`src/rtl/flag_branch_ctrl_pkg.sv`:
```
// Shared types for the flag/branch sequencing controller: instruction classes,
// ARM condition codes and the flush FSM state.
package flag_ctrl_pkg;

   typedef enum logic [2:0] {
      OP_NOP   = 3'd0,
      OP_ALU   = 3'd1,
      OP_ALUS  = 3'd2,
      OP_BCOND = 3'd3,
      OP_CBZ   = 3'd4,
      OP_B     = 3'd5
   } op_class_t;

   typedef enum logic {
      RUN   = 1'b0,
      FLUSH = 1'b1
   } state_t;

   localparam logic [3:0] COND_EQ = 4'h0;
   localparam logic [3:0] COND_NE = 4'h1;
   localparam logic [3:0] COND_HS = 4'h2;
   localparam logic [3:0] COND_LO = 4'h3;
   localparam logic [3:0] COND_MI = 4'h4;
   localparam logic [3:0] COND_PL = 4'h5;
   localparam logic [3:0] COND_VS = 4'h6;
   localparam logic [3:0] COND_VC = 4'h7;
   localparam logic [3:0] COND_HI = 4'h8;
   localparam logic [3:0] COND_LS = 4'h9;
   localparam logic [3:0] COND_GE = 4'hA;
   localparam logic [3:0] COND_LT = 4'hB;
   localparam logic [3:0] COND_GT = 4'hC;
   localparam logic [3:0] COND_LE = 4'hD;
   localparam logic [3:0] COND_AL = 4'hE;
   localparam logic [3:0] COND_NV = 4'hF;

   // Encodings 6 and 7 are unused and behave as NOP everywhere downstream.
   function automatic op_class_t decode_class(input logic [2:0] raw);
      return (raw > 3'd5) ? OP_NOP : op_class_t'(raw);
   endfunction

endpackage

```
`src/rtl/flag_branch_ctrl_if.sv`:
```
// ID-stage and flag-register signal bundle between the pipeline and the
// flag/branch controller.
interface flag_branch_ctrl_if #(parameter int CNT_W = 16);

   // id_valid qualifies the ID slot; stall is the hold-back: while stall=1 the
   // pipeline keeps the same instruction in ID and it is offered again next cycle.
   logic             id_valid;
   logic [2:0]       id_class;
   logic [3:0]       id_cond;
   logic             id_reg_zero;
   logic             flag_n;
   logic             flag_z;
   logic             flag_v;
   logic             flag_c;
   logic             set_flag;
   logic             cbz_zero;
   logic             stall;
   logic             flush;
   logic             branch_taken;
   logic [CNT_W-1:0] stall_cnt;
   logic [CNT_W-1:0] flush_cnt;

   modport master (
      output id_valid, id_class, id_cond, id_reg_zero,
      output flag_n, flag_z, flag_v, flag_c,
      input  set_flag, cbz_zero, stall, flush, branch_taken,
      input  stall_cnt, flush_cnt
   );

   modport slave (
      input  id_valid, id_class, id_cond, id_reg_zero,
      input  flag_n, flag_z, flag_v, flag_c,
      output set_flag, cbz_zero, stall, flush, branch_taken,
      output stall_cnt, flush_cnt
   );

endinterface

```
`src/rtl/flag_branch_ctrl_cond_eval.sv`:
```
// ARM condition-code evaluation against the stored N/Z/V/C flags.
module cond_eval
   import flag_ctrl_pkg::*;
(
   input  logic [3:0] cond,
   input  logic       n,
   input  logic       z,
   input  logic       v,
   input  logic       c,
   output logic       cond_true
);

   always_comb begin
      cond_true = 1'b1;
      case (cond)
         COND_EQ: cond_true = z;
         COND_NE: cond_true = !z;
         COND_HS: cond_true = c;
         COND_LO: cond_true = !c;
         COND_MI: cond_true = n;
         COND_PL: cond_true = !n;
         COND_VS: cond_true = v;
         COND_VC: cond_true = !v;
         COND_HI: cond_true = c & !z;
         COND_LS: cond_true = !c | z;
         COND_GE: cond_true = (n == v);
         COND_LT: cond_true = (n != v);
         COND_GT: cond_true = !z & (n == v);
         COND_LE: cond_true = z | (n != v);
         default: cond_true = 1'b1;
      endcase
   end

endmodule

```
`src/rtl/flag_branch_ctrl_d_ff.sv`:
```
// Plain D flip-flop bank with synchronous active-high clear; all controller
// state is held in instances of this cell, matching the flag register.
module d_ff #(
   parameter int W = 1
) (
   input  logic         clk,
   input  logic         reset,
   input  logic [W-1:0] d,
   output logic [W-1:0] q
);

   always_ff @(posedge clk) begin
      if (reset) q <= '0;
      else       q <= d;
   end

endmodule

```
`src/rtl/flag_branch_ctrl.sv`:
```
// Flag-register sequencing and ID-stage branch resolution: flag controls from
// the EX shadow, B.cond-after-ALUS hazard stall, and post-branch squash FSM.
module flag_branch_ctrl
   import flag_ctrl_pkg::*;
#(
   parameter int FLUSH_CYCLES = 1,
   parameter int CNT_W        = 16
) (
   input  logic               clk,
   input  logic               reset,
   flag_branch_ctrl_if.slave  bus
);

   localparam logic [2:0] FLUSH_LOAD = 3'(FLUSH_CYCLES);

   op_class_t        id_cls;
   op_class_t        ex_class;
   op_class_t        ex_class_nxt;
   logic [2:0]       ex_class_q;
   logic             ex_valid;
   logic             ex_valid_nxt;
   state_t           state;
   state_t           state_nxt;
   logic [0:0]       state_q;
   logic [2:0]       cnt;
   logic [2:0]       cnt_nxt;
   logic [CNT_W-1:0] stall_cnt;
   logic [CNT_W-1:0] stall_cnt_nxt;
   logic [CNT_W-1:0] flush_cnt;
   logic [CNT_W-1:0] flush_cnt_nxt;
   logic             cond_true;
   logic             in_run;
   logic             stall;
   logic             flush;
   logic             branch_taken;

   d_ff #(.W(1))     u_state_ff (.clk(clk), .reset(reset), .d(state_nxt),     .q(state_q));
   d_ff #(.W(3))     u_cnt_ff   (.clk(clk), .reset(reset), .d(cnt_nxt),       .q(cnt));
   d_ff #(.W(1))     u_exv_ff   (.clk(clk), .reset(reset), .d(ex_valid_nxt),  .q(ex_valid));
   d_ff #(.W(3))     u_exc_ff   (.clk(clk), .reset(reset), .d(ex_class_nxt),  .q(ex_class_q));
   d_ff #(.W(CNT_W)) u_scnt_ff  (.clk(clk), .reset(reset), .d(stall_cnt_nxt), .q(stall_cnt));
   d_ff #(.W(CNT_W)) u_fcnt_ff  (.clk(clk), .reset(reset), .d(flush_cnt_nxt), .q(flush_cnt));

   assign state    = state_t'(state_q);
   assign ex_class = op_class_t'(ex_class_q);
   assign id_cls   = decode_class(bus.id_class);

   cond_eval u_cond_eval (
      .cond      (bus.id_cond),
      .n         (bus.flag_n),
      .z         (bus.flag_z),
      .v         (bus.flag_v),
      .c         (bus.flag_c),
      .cond_true (cond_true)
   );

   assign in_run = (state == RUN);
   assign flush  = (state == FLUSH);

   // The ALUS in EX writes flags on this edge, so a B.cond in ID must wait one
   // cycle; the bubble issued behind it removes the hazard by itself.
   assign stall = bus.id_valid & (id_cls == OP_BCOND) & ex_valid &
                  (ex_class == OP_ALUS) & in_run;

   assign branch_taken = bus.id_valid & in_run & !stall &
                         ((id_cls == OP_B) |
                          ((id_cls == OP_BCOND) & cond_true) |
                          ((id_cls == OP_CBZ) & bus.id_reg_zero));

   always_comb begin
      state_nxt = state;
      cnt_nxt   = cnt;
      case (state)
         RUN: begin
            if (branch_taken) begin
               state_nxt = FLUSH;
               cnt_nxt   = FLUSH_LOAD;
            end
         end
         FLUSH: begin
            cnt_nxt = cnt - 3'd1;
            if (cnt == 3'd1) state_nxt = RUN;
         end
         default: state_nxt = RUN;
      endcase
   end

   always_comb begin
      ex_valid_nxt = 1'b0;
      ex_class_nxt = ex_class;
      if (!stall && !flush) begin
         ex_valid_nxt = bus.id_valid;
         ex_class_nxt = id_cls;
      end
   end

   always_comb begin
      stall_cnt_nxt = stall_cnt;
      flush_cnt_nxt = flush_cnt;
      if (stall && (stall_cnt != '1)) stall_cnt_nxt = stall_cnt + CNT_W'(1);
      if (flush && (flush_cnt != '1)) flush_cnt_nxt = flush_cnt + CNT_W'(1);
   end

   assign bus.set_flag     = ex_valid & (ex_class == OP_ALUS);
   assign bus.cbz_zero     = ex_valid & (ex_class == OP_CBZ);
   assign bus.stall        = stall;
   assign bus.flush        = flush;
   assign bus.branch_taken = branch_taken;
   assign bus.stall_cnt    = stall_cnt;
   assign bus.flush_cnt    = flush_cnt;

endmodule
```
`src/flat_wrapper.sv`:
```
// flat-port wrapper written by rule: the top's interface ports become plain ports
module flag_branch_ctrl_flat import flag_ctrl_pkg::*;
#(
   parameter int FLUSH_CYCLES = 1,
   parameter int CNT_W        = 16
)
  (clk, reset, bus_id_valid, bus_id_class, bus_id_cond, bus_id_reg_zero, bus_flag_n, bus_flag_z, bus_flag_v, bus_flag_c, bus_set_flag, bus_cbz_zero, bus_stall, bus_flush, bus_branch_taken, bus_stall_cnt, bus_flush_cnt);
  flag_branch_ctrl_if #(.CNT_W(CNT_W)) bus_i ();
  input  logic clk;
  input  logic reset;
  input wire logic [$bits(bus_i.id_valid)-1:0] bus_id_valid;
  input wire logic [$bits(bus_i.id_class)-1:0] bus_id_class;
  input wire logic [$bits(bus_i.id_cond)-1:0] bus_id_cond;
  input wire logic [$bits(bus_i.id_reg_zero)-1:0] bus_id_reg_zero;
  input wire logic [$bits(bus_i.flag_n)-1:0] bus_flag_n;
  input wire logic [$bits(bus_i.flag_z)-1:0] bus_flag_z;
  input wire logic [$bits(bus_i.flag_v)-1:0] bus_flag_v;
  input wire logic [$bits(bus_i.flag_c)-1:0] bus_flag_c;
  output wire logic [$bits(bus_i.set_flag)-1:0] bus_set_flag;
  output wire logic [$bits(bus_i.cbz_zero)-1:0] bus_cbz_zero;
  output wire logic [$bits(bus_i.stall)-1:0] bus_stall;
  output wire logic [$bits(bus_i.flush)-1:0] bus_flush;
  output wire logic [$bits(bus_i.branch_taken)-1:0] bus_branch_taken;
  output wire logic [$bits(bus_i.stall_cnt)-1:0] bus_stall_cnt;
  output wire logic [$bits(bus_i.flush_cnt)-1:0] bus_flush_cnt;
  assign bus_i.id_valid = bus_id_valid;
  assign bus_i.id_class = bus_id_class;
  assign bus_i.id_cond = bus_id_cond;
  assign bus_i.id_reg_zero = bus_id_reg_zero;
  assign bus_i.flag_n = bus_flag_n;
  assign bus_i.flag_z = bus_flag_z;
  assign bus_i.flag_v = bus_flag_v;
  assign bus_i.flag_c = bus_flag_c;
  assign bus_set_flag = bus_i.set_flag;
  assign bus_cbz_zero = bus_i.cbz_zero;
  assign bus_stall = bus_i.stall;
  assign bus_flush = bus_i.flush;
  assign bus_branch_taken = bus_i.branch_taken;
  assign bus_stall_cnt = bus_i.stall_cnt;
  assign bus_flush_cnt = bus_i.flush_cnt;
  flag_branch_ctrl #(.FLUSH_CYCLES(FLUSH_CYCLES), .CNT_W(CNT_W)) u_core (.clk(clk), .reset(reset), .bus(bus_i));
endmodule
```
`config.mk`:
```
export PLATFORM = asap7
export DESIGN_NAME = flag_branch_ctrl_flat
export DESIGN_NICKNAME = d
export VERILOG_FILES = /design/src/rtl/flag_branch_ctrl_pkg.sv /design/src/rtl/flag_branch_ctrl_if.sv /design/src/rtl/flag_branch_ctrl_cond_eval.sv /design/src/rtl/flag_branch_ctrl_d_ff.sv /design/src/rtl/flag_branch_ctrl.sv /design/src/flat_wrapper.sv
export SDC_FILE = /design/constraint.sdc
export NUM_CORES = 1
export LEC_CHECK = 0
export BUFFER_PORTS_ARGS = -buffer_cell BUFx2_ASAP7_75t_R
export CAP_MARGIN = 30
export CORE_MARGIN = 1.2
export CORE_UTILIZATION = 59
export CORNER = TC
export CTS_BUF_LIST = BUFx16f_ASAP7_75t_R
export DETAILED_ROUTE_END_ITERATION = 12
export PLACE_DENSITY = 0.88
export SLEW_MARGIN = 0
export SYNTH_ARGS = -nofsm -noshare
export SYNTH_HDL_FRONTEND = slang
export SYNTH_SLANG_ARGS = --single-unit
```
`constraint.sdc`:
```
# times in ps, capacitances in fF
create_clock -name clk -period 740 [get_ports clk]
set_input_delay 111 -clock clk [delete_from_list [all_inputs] [get_ports clk]]
set_output_delay 111 -clock clk [all_outputs]
set_load 2 [all_outputs]
```
==> metrics.md, run 1 <==
| Metric | Value |
|---|---|
| Compound-gate portion of the synthesized area | `14.4%` |
| Starting Density | `61.8%` |
| Hold Crit Class | `flop to flop` |
| Worst Hold Launch | `u_core.u_fcnt_ff.q[14]` |
| Setup crit end kind | `output pin` |
| WL M3 | `258 um` |
| Post-synthesis cell area | `31.1 um^2` |
| Worst Setup SP | `bus_flag_n` |
| RR Startpoint | `u_core.u_fcnt_ff.q[1]` |
| Final setup viols | `0` |
| DR pass1 iterations | `3` |
| Setup TNS | `0 ps` |
| Final wirelength | `534 um` |
| Die height | `9.67 um` |
| Layout cell share with drive strength beyond 1 | `38.2%` |
| Sw Share | `21.9%` |
| Routability cong. | `0.548` |
| Slew Viols, Final | `0` |
| Inst Count DP | `345` |
| Syn_nets | `265` |
| Max-slew headroom | `32.1%` |
| Crit path kind | `primary input to output pin` |
| Clk sink count | `40` |
| RSZ-0062 raised after global routing | `no` |
| Filler instances | `254` |
| Xor/xnor share of the synthesized area | `7.82%` |
| Max Freq | `2.23 GHz` |
| Htree depth | `2` |
| Gr usage total | `7.46%` |
| Worst slew pin tran | `217 ps` |
| Fin Clk Skew | `2.46 ps` |
| Vias per cell | `6.36` |
| CTS root buffer | `BUFx16f` |
| DP HPWL | `419 um` |
| Per-cell routed wire length | `1.51 um` |
| Post-route ant nets | `0` |
| Hold-fix buffer count after cts | `0` |
| Syn Area/Cell | `0.125 um^2` |
| Post-synthesis sequential area ratio | `37.5%` |
| CTS resizes | `0` |
| Post-CTS Setup Bufs | `0` |
| Flop pwr share | `40.6%` |
| Largest net degree at the start of global routing | `34` |
| M4 wire len | `49 um` |
| Leading cell type in the layout, fill and taps excluded | `BUFx2` |
| Synthesized-area fraction occupied by adder cells | `0%` |
| I/O pin total | `52` |
| Synth-to-layout area growth | `21.5%` |
| Crit-path max FO | `4` |
| CTS tree | `done` |
| CTS Buf Count | `5` |
| Finished Cell Area | `37.8 um^2` |
| Clock network power share | `51.0%` |
| 1st-iter DRT viols | `60` |
| WL M2 | `199 um` |
| Cells after Synth | `250` |
| Reg clk slew, reported paths | `11 ps` |
| WP data required | `629 ps` |
| Internal Power | `0.131 mW` |
| DP Area | `35.7 um^2` |
| CP arrival | `338 ps` |
| Distinct cells, synth | `33` |
| Vias post-DR | `2244` |
| Main combinational cell family by area after synthesis | `simple AND/OR/NAND/NOR gates` |
| Max-cap check violation count | `0` |
| I/O Buffers | `51` |
| Die area | `93.4 um^2` |
| Power per cell area | `4450 nW/um^2` |
| Most frequent cells in the layout | `51 x BUFx2, 49 x INVx1, 40 x DFFHQNx1, 20 x AND3x1, 13 x OR4x1` |
| Wire length of the first global-routing pass | `905 um` |
| Combinational power share | `8.4%` |
| Finished Layout Cells | `353` |
| Peak supply drop | `1.68 mV` |
| Final core utilization | `75.0%` |
| Warnings, synthesis | `1` |
| Tcrit/Tclk final | `60.6%` |
| Row Count | `26` |
| Residual DRC count | `0` |
| CP Launch Type | `primary input` |
| Min Clock Period, post-route | `449 ps` |
| Sw power | `0.0369 mW` |
| Status | `complete, no violations` |
| Worst-Skew Late Latency | `40 ps` |
| Clock Tree Buf Depth | `2` |
| Nets | `315` |
| Grt total ovfl | `0` |
| Core Area | `50.4 um^2` |
| Vias in the first global route | `2159` |
| Synth Register Bits | `40` |
| Simple-gate share of the synthesized area | `31.3%` |
| Die Span X | `9.67 um` |
| Final hold vios | `0` |
| P_leak | `36.6 nW` |
| N_diodes | `0` |
-- cells by family (layout without fill, tap and decap cells) --
| group | count (synthesis) | after routing |
|---|---|---|
| buffers and inverters | 57 | 108 |
| flip-flops | 40 | 40 |
| AO/OA/AOI/OAI | 40 | 40 |
| AND/OR/NAND/NOR | 98 | 98 |
| XOR/XNOR | 15 | 15 |
-- metrics by stage --
| step | hold slack [ps] | worst slack, ps | power (mW) |
|---|---|---|---|
| finish | 61.0 | 291 | 0.168 |
| floorplan | 57.2 | 339 | 0.0814 |
| global route | 62.7 | 285 | 0.172 |
| global placement | 59.9 | 294 | 0.0839 |
| CTS | 60.5 | 292 | 0.169 |
| detailed placement | 60.4 | 293 | 0.0840 |
-- final timing paths --
path / cells after the start / endpoint / slack, ps
max reg2reg: 6 / u_core.u_fcnt_ff.q[7] / 377
min reg2reg: 1 / u_core.u_fcnt_ff.q[14] / 61
min: 1 / u_core.u_fcnt_ff.q[14] / 61
max: 8 / bus_branch_taken / 291
-- layout make-up --
class	count	area (um^2)	share of cell area, %
multi-input combinational	153	16.7	44.1
sequential	40	11.7	30.8
timing repair buffer	51	3.72	9.83
inverter	49	2.14	5.66
clock buffer	6	1.92	5.09
tap	52	1.52	4.01
clock inverter	2	0.190	0.501
-- metal layers --
layer	global-route usage, %	vias up	part of all wire (%)
M1	-	936	-
M2	15.7	1161	37
M3	14.8	114	48
M4	2.70	33	9.2
M5	3.09	0	5.1
M6	0	0	0
M7	0	-	0
-- synthesized netlist by cell type --
| cell type | count | share of area (%) |
|---|---|---|
| AOI211x1 | 1 | 0.56 |
| OR3x2 | 2 | 0.66 |
| NOR3x1 | 3 | 1.5 |
| OA21x2 | 10 | 3.3 |
| OR2x2 | 6 | 1.7 |
| AO32x1 | 1 | 0.37 |
| AND3x2 | 1 | 0.33 |
| NAND2x1 | 10 | 2.8 |
| OR3x1 | 12 | 3.4 |
| AND3x1 | 20 | 5.6 |
| OR5x1 | 5 | 1.9 |
| XNOR2x2 | 10 | 5.1 |
| AO21x1 | 5 | 1.4 |
| OAI21x1 | 10 | 3.7 |
| NOR2x2 | 1 | 0.47 |
| NAND3x1 | 1 | 0.51 |
| AND2x4 | 2 | 0.94 |
| NOR2x1 | 4 | 1.1 |
| AND2x2 | 11 | 3.1 |
| OA211x2 | 7 | 2.6 |
| BUFx2 | 7 | 1.6 |
| BUFx6f | 1 | 0.47 |
| XNOR2x1 | 2 | 1.1 |
| AO221x1 | 2 | 0.94 |
| AOI21x1 | 4 | 1.5 |
| OR4x2 | 1 | 0.37 |
| DFFHQNx1 | 40 | 37 |
| OR5x2 | 1 | 0.42 |
| XOR2x2 | 3 | 1.5 |
| INVx1 | 49 | 6.9 |
| AND4x1 | 4 | 1.3 |
| NOR3x2 | 1 | 0.94 |
| OR4x1 | 13 | 4.3 |
-- flip-flops by register name, summed over array words and instances (netlist names) --
| register | count |
|---|---|
| u_core.u_scnt_ff.q | 16 |
| u_core.u_exv_ff.q | 1 |
| u_core.u_fcnt_ff.q | 16 |
| u_core.u_cnt_ff.q | 3 |
| u_core.u_state_ff.q | 1 |
| u_core.u_exc_ff.q | 3 |
-- worst max-delay path: stages --
cell     delay [ps]
BUFx2            18
XNOR2x2          32
AND4x1           36
OR4x1            20
AND4x1           32
AO221x1          40
AND2x2           27
BUFx2            20
-- power by group through the flow --
stage                     Sequential [mW]  Clock [mW]  Combinational [mW]
after floorplan                    0.0693           0              0.0121
after global placement             0.0698           0              0.0141
after detailed placement           0.0699           0              0.0142
after CTS                          0.0683      0.0864              0.0142
after global routing               0.0683      0.0884              0.0149
final                              0.0683      0.0858              0.0142
(Power assumes the default switching activity.)
==> inputs of run 2 (changes only) <==
- CORE_UTILIZATION: 59 -> 55
- PLACE_DENSITY: 0.88 -> 0.83
- clock period: 740 -> 430 ps (I/O delays scaled with it)
==> run 2 against run 1 <==
Wire length is 3.9% higher. Clock-buffer cell count is 1 lower. Die area is 5.4% higher. Clock skew hardly changed. Largest power group unchanged.
==> metrics.md, run 2 (synthesis results as in run 1) <==
| Metric | Value |
|---|---|
| Largest registers | `u_core.u_fcnt_ff.q: 16 flops, u_core.u_scnt_ff.q: 16 flops` |
| Crit-path max FO | `12 (+8)` |
| Nets | `316 (+0.32%)` |
| CP arrival | `396 ps (+59 ps)` |
| Vias post-DR | `2246 (+0.089%)` |
| Max-slew headroom | `46.1% (+14 points)` |
| Pre-CTS WS | `74.0 ps (-219 ps)` |
| Vias in the first global route | `2209 (+2.3%)` |
| DP HPWL | `435 um (+3.9%)` |
| Seq. cell area | `11.7 um^2 (unchanged)` |
| Min Clock Period, post-route | `359 ps` |
| Htree depth | `2 (unchanged)` |
| Reg2reg path depth | `6 (unchanged)` |
| Wire length of the first global-routing pass | `950 um (+5.0%)` |
| Max-cap check violation count | `0 (unchanged)` |
| Residual DRC count | `0 (unchanged)` |
| Reg clk slew, reported paths | `11 ps (about the same)` |
| Crit path cell chain | `OR4x1 -> OR3x2 -> OAI21x1 -> OR5x1 -> XNOR2x2 -> AND2x2` |
| Reg2Reg Setup Slack | `71 ps (-306 ps)` |
| Per-cell routed wire length | `1.56 um (+3.3%)` |
| Post-CTS Setup Bufs | `0 (unchanged)` |
| Crit-path slowest cell | `DFFHQNx1` |
| Worst Hold Launch | `reset` |
| Setup crit end kind | `flop` |
| DR pass1 iterations | `4 (+1)` |
| Worst-Skew Late Latency | `40 ps (about the same)` |
| CP Launch Type | `flop` |
| Tcrit/Tclk final | `83.6%` |
| I/O pin total | `52 (unchanged)` |
| Hold Crit Class | `primary input to flop` |
| CTS resizes | `0 (unchanged)` |
| Peak supply drop | `2.41 mV (+43%)` |
| Final hold vios | `0 (unchanged)` |
| Final wirelength | `555 um (+3.9%)` |
| P_leak | `36.1 nW (-1.3%)` |
| 1st-iter DRT viols | `46 (-23%)` |
| Clk sink count | `40 (unchanged)` |
| Die area | `98.5 um^2 (+5.4%)` |
| FF-to-FF End | `u_core.u_fcnt_ff.q[7]` |
| Filler instances | `322 (+27%)` |
| Worst slew pin tran | `173 ps (-44.8 ps)` |
| Final setup viols | `0 (unchanged)` |
| RSZ-0062 raised after global routing | `no` |
| Grt total ovfl | `0 (unchanged)` |
| Power per cell area | `7150 nW/um^2 (+61%)` |
| Post-route ant nets | `0 (unchanged)` |
| Die height | `9.92 um (+2.7%)` |
| Status | `complete, no violations` |
| Power Total | `0.269 mW (+60%)` |
| Worst hold path endpoint | `u_core.u_fcnt_ff.q[10]` |
| Gr usage total | `7.25% (-0.21 points)` |
| Slew Viols, Final | `0 (unchanged)` |
| Hold path cells | `2 (+1)` |
| Layout cell share with drive strength beyond 1 | `38.2% (unchanged)` |
| CTS root buffer | `BUFx16f` |
| Synth-to-layout area growth | `20.8%` |
| CTS tree | `done` |
| Core Area | `54.3 um^2 (+7.8%)` |
| CP peak stage delay | `65 ps (+25 ps)` |
| CTS Buf Count | `5 (unchanged)` |
| Largest net degree at the start of global routing | `27 (-21%)` |
| Fin Clk Skew | `2.43 ps (-0.0295 ps)` |
| N_diodes | `0 (unchanged)` |
| Hold-fix buffer count after cts | `0 (unchanged)` |
| Leading cell type in the layout, fill and taps excluded | `BUFx2` |
| Row Count | `27 (+3.8%)` |
| Vias per cell | `6.33 (-0.47%)` |
| Worst Slack Setup Final | `70.6 ps (-221 ps)` |
| Clock Tree Buf Depth | `2 (unchanged)` |
| WP data required | `467 ps (-162 ps)` |
| Multi-input gate area | `16.7 um^2 (unchanged)` |
| Die Span X | `9.92 um (+2.7%)` |
| Crit path kind | `flop to flop` |
| Routability cong. | `0.544 (-0.77%)` |
| I/O Buffers | `51 (unchanged)` |
| Most frequent cells in the layout | `51 x BUFx2, 49 x INVx1, 40 x DFFHQNx1, 20 x AND3x1, 13 x OR4x1` |
| Setup TNS | `0 ps (unchanged)` |
| Max Freq | `2.78 GHz` |
| RR Startpoint | `u_core.u_fcnt_ff.q[1]` |
| Starting Density | `57.3% (-4.4 points)` |
-- run 2: changes by cell type in the layout (fill, tap and decap cells not counted) --
| cell | before | now |
|---|---|---|
| BUFx16f | 6 | 5 |
| INVx6 | 1 | 0 |
| BUFx3 | 0 | 1 |
| INVx3 | 1 | 2 |
-- run 2: routing by layer --
layer	wire length [um]	global-route usage [%]
M6	0	0
M4	52	2.59
M5	24	2.86
M7	0	0
M3	272	15.0
M2	206	14.7
-- run 2: how the worst max path moves through the flow --
stage                           from                     to  slack (ps)  depth (start not counted)
2_1_floorplan             bus_flag_n       bus_branch_taken         122                          6
3_3_place_gp              bus_flag_n       bus_branch_taken          78                          8
3_5_place_dp   u_core.u_fcnt_ff.q[1]  u_core.u_fcnt_ff.q[7]          74                          6
4_1_cts          u_core.u_state_ff.q              bus_stall          74                          5
5_1_grt          u_core.u_state_ff.q              bus_stall          59                          5
6_report       u_core.u_fcnt_ff.q[1]  u_core.u_fcnt_ff.q[7]          71                          6
-- run 2: stage by stage --
step                      area (um^2)  instances  hold WS, ps  utilization, %
after floorplan                  31.1        250         57.2               -
after global placement           35.9        348         59.4            66.0
after detailed placement         35.9        348         61.1            66.0
after CTS                        37.6        355         51.1            69.2
after global routing             37.6        355         53.8            69.2
final                            37.6        355         51.7            69.2
-- run 2: cell type report --
cell class / count / share of cell area [%]
multi-input combinational: 153 / 44.3
inverter: 49 / 5.70
timing repair buffer: 52 / 10.1
clock buffer: 5 / 4.26
sequential: 40 / 31.0
tap: 54 / 4.19
clock inverter: 2 / 0.388
-- run 2: worst max-delay path: cells and delay by family (launching register included) --
kind             cells  cell delay, ps
AO/OA/AOI/OAI        1              59
AND/OR/NAND/NOR      4             190
XOR/XNOR             1              39
flip-flops           1              65
-- run 2: power breakdown --
group	switching, mW	total, mW	leakage (nW)	internal (mW)
logic	0.0119	0.0247	24.6	0.0128
registers	0.00275	0.118	8.79	0.115
clock network	0.0445	0.127	2.71	0.0821
total	0.0592	0.269	36.1	0.210
==> inputs of run 3 (changes only) <==
- ABC_AREA: unset -> 1
- CORE_UTILIZATION: 55 -> 57
- PLACE_DENSITY: 0.83 -> 0.84
- clock period: 430 -> 348 ps (I/O delays scaled with it)
==> run 3 against run 2 <==
Non-clock buffer count up 3. First-iteration DRC count down 4.3%. Utilization up 1.1 points. Sequential share of layout area down 4.7 points. Clock power up 27%. Via count up 20%. Wire length up 16%. Total power up 27%. Synthesized cell count up 30%. Global-route usage up 0.18 points. Clock skew up 0.12 ps.
==> metrics.md, run 3 <==
| Metric | Value |
|---|---|
| Nets | `392 (+24%)` |
| Post-synthesis cell area | `37.5 um^2 (+20%)` |
| Ys async rst share | `0% (unchanged)` |
| Filler instances | `364 (+13%)` |
| WP data required | `296 ps (-171 ps)` |
| Core Area | `63.0 um^2 (+16%)` |
| Cells after Synth | `326 (+30%)` |
| Ranking of synthesized cells by area | `DFFHQNx1 31%, NOR2x1 9.1%, NAND2x1 8.9%` |
| Crit-path max FO | `4 (-8)` |
| Synthesized-area fraction occupied by adder cells | `0% (unchanged)` |
| I/O Buffers | `51 (unchanged)` |
| Clock Tree Buf Depth | `2 (unchanged)` |
| Slew Viols, Final | `0 (unchanged)` |
| Main flop type after synthesis | `DFFHQNx1` |
| CP Launch Type | `flop` |
| Top-count cell post-synth | `INVx1` |
| Most frequent cells in the layout | `56 x INVx1, 51 x BUFx2, 40 x DFFHQNx1, 39 x NOR2x1, 38 x NAND2x1` |
| Power Total | `0.340 mW (+27%)` |
| Largest registers | `u_core.u_fcnt_ff.q: 16 flops, u_core.u_scnt_ff.q: 16 flops` |
| Final setup viols | `0 (unchanged)` |
| Layout cell share with drive strength beyond 1 | `32.5% (-5.7 points)` |
| Final core utilization | `70.4% (+1.1 points)` |
| Setup crit end kind | `output pin` |
| Peak supply drop | `3.88 mV (+61%)` |
| Htree depth | `2 (unchanged)` |
| RR Startpoint | `u_core.u_fcnt_ff.q[0]` |
| RSZ-0062 raised after global routing | `no` |
| Setup TNS | `0 ps (unchanged)` |
| Leading area contributor after synthesis | `DFFHQNx1` |
| Vias per cell | `6.18 (-2.3%)` |
| Die area | `110 um^2 (+12%)` |
| Post-CTS Setup Bufs | `0 (unchanged)` |
| Routing usage on M4 | `2.63% (+0.040 points)` |
| Gr usage total | `7.42% (+0.18 points)` |
| Largest net degree at the start of global routing | `24 (-11%)` |
| Reg clk slew, reported paths | `11 ps (about the same)` |
| Residual DRC count | `0 (unchanged)` |
| Post-route ant nets | `0 (unchanged)` |
| CTS resizes | `0 (unchanged)` |
| Worst Setup SP | `u_core.u_exc_ff.q[0]` |
| CTS Buf Count | `5 (unchanged)` |
| Final hold vios | `0 (unchanged)` |
| CTS root buffer | `BUFx16f` |
| Fin Clk Skew | `2.56 ps (+0.123 ps)` |
| Status | `complete, no violations` |
| Synth Register Bits | `40 (unchanged)` |
| Die Span X | `10.5 um (+5.9%)` |
| Hold Crit Class | `primary input to flop` |
| GRT busiest layer | `M2` |
| Per-cell routed wire length | `1.48 um (-5.5%)` |
| Main combinational cell family by area after synthesis | `simple AND/OR/NAND/NOR gates` |
| Power per cell area | `7680 nW/um^2 (+7.4%)` |
| Wire length of the first global-routing pass | `1.10 mm (+16%)` |
| 1st-iter DRT viols | `44 (-4.3%)` |
| P_leak | `40.9 nW (+13%)` |
| Worst Hold Launch | `bus_id_class[1]` |
| CTS tree | `done` |
| Vias post-DR | `2694 (+20%)` |
| DP HPWL | `507 um (+17%)` |
| Starting Density | `59.5% (+2.2 points)` |
| Vias in the first global route | `2564 (+16%)` |
| Max-cap check violation count | `0 (unchanged)` |
| Clk sink count | `40 (unchanged)` |
| Global Route M2 Usage | `16.7% (+1.9 points)` |
| N_diodes | `0 (unchanged)` |
| Worst hold path endpoint | `u_core.u_exc_ff.q[0]` |
| Hold path cells | `3 (+1)` |
| FF-to-FF End | `u_core.u_fcnt_ff.q[6]` |
| Worst slew pin tran | `98.0 ps (-74.5 ps)` |
| Distinct cells, synth | `29 (-12%)` |
| Synth-to-layout area growth | `18.2%` |
| Compound-gate portion of the synthesized area | `20.8% (+6.4 points)` |
| Row Count | `29 (+7.4%)` |
| Final wirelength | `644 um (+16%)` |
| Min Clock Period, post-route | `331 ps` |
| Warnings, synthesis | `1 (unchanged)` |
| Worst-Skew Late Latency | `40 ps (about the same)` |
| Routability cong. | `0.545 (+0.22%)` |
| Grt total ovfl | `0 (unchanged)` |
| Syn Area/Cell | `0.115 um^2 (-7.7%)` |
| Syn_nets | `341 (+29%)` |
| CP arrival | `279 ps (-117 ps)` |
| Max-slew headroom | `69.4% (+23 points)` |
| I/O pin total | `52 (unchanged)` |
| DR pass1 iterations | `2 (-2)` |
| M3 usage | `14.8% (-0.20 points)` |
| Leading cell type in the layout, fill and taps excluded | `INVx1` |
| Crit path kind | `flop to output pin` |
| Xor/xnor share of the synthesized area | `4.71% (-3.1 points)` |
| Max Freq | `3.02 GHz` |
| Simple-gate share of the synthesized area | `33.3% (+1.9 points)` |
| Post-synthesis sequential area ratio | `31.1% (-6.3 points)` |
| Reg2Reg Setup Slack | `17 ps (-54 ps)` |
| Yosys top cell area share | `31.1% (-6.3 points)` |
| Tcrit/Tclk final | `95.1%` |
| Reg2reg path depth | `10 (+4)` |
| Hold-fix buffer count after cts | `0 (unchanged)` |
| Die height | `10.5 um (+5.9%)` |
| Synth top cells by count | `56 x INVx1, 40 x DFFHQNx1, 39 x NOR2x1` |
[run 3: how the worst max path moves through the flow]
stage	to	slack [ps]	depth (start not counted)
floorplan	u_core.u_fcnt_ff.q[2]	45	10
global placement	u_core.u_fcnt_ff.q[3]	23	10
detailed placement	u_core.u_fcnt_ff.q[4]	16	10
CTS	bus_branch_taken	0.2	9
global route	bus_branch_taken	3	9
finish	bus_branch_taken	17	9
[run 3: area by class of cell]
type                            instances  area (um^2)  area share [%]
Multi-Input combinational cell        212         22.1            50.0
Sequential cell                        40         11.7            26.3
Timing Repair Buffer                   55         4.13            9.31
Inverter                               63         2.87            6.48
Tap cell                               58         1.69            3.82
Clock buffer                            5         1.60            3.62
Clock inverter                          3        0.219           0.493
[run 3: power by group]
group | switching [mW] | leakage (nW) | internal [mW]
sequential | 0.00181 | 8.79 | 0.141
clock | 0.0582 | 2.79 | 0.102
combinational | 0.0224 | 29.4 | 0.0146
[run 3: worst max-delay path, cell delays in order (launching register included)]
cell and delay, ps:
DFFHQNx1 53, INVx1 15, NOR2x1 15, AND3x4 28
AND3x4 27, INVx1 15, AND2x2 24, OAI21x1 20
INVx1 17, BUFx2 23
[run 3: layer usage]
| layer | up-vias | share of wire [%] | routed length, um |
|---|---|---|---|
| M4 | 25 | 7.5 | 48 |
| M7 | - | 0 | 0 |
| M3 | 126 | 48 | 312 |
| M2 | 1426 | 41 | 264 |
| M1 | 1117 | - | - |
| M6 | 0 | 0 | 0 |
| M5 | 0 | 2.8 | 18 |
[run 3: kinds of logic after synthesis]
logic type,Yosys count
buffers and inverters,74
AO/OA/AOI/OAI,72
XOR/XNOR,11
flip-flops,40
AND/OR/NAND/NOR,129
[run 3: per-stage QoR]
| step | std cells | worst slack [ps] | hold WS, ps | area, um^2 |
|---|---|---|---|---|
| after detailed placement | 428 | 16.1 | 53.6 | 42.4 |
| after global placement | 428 | 22.5 | 53.0 | 42.4 |
| after global routing | 436 | 3.32 | 40.7 | 44.3 |
| after CTS | 436 | 0.233 | 41.4 | 44.2 |
| final | 436 | 16.9 | 41.7 | 44.3 |
| after floorplan | 326 | 44.6 | 51.4 | 37.5 |
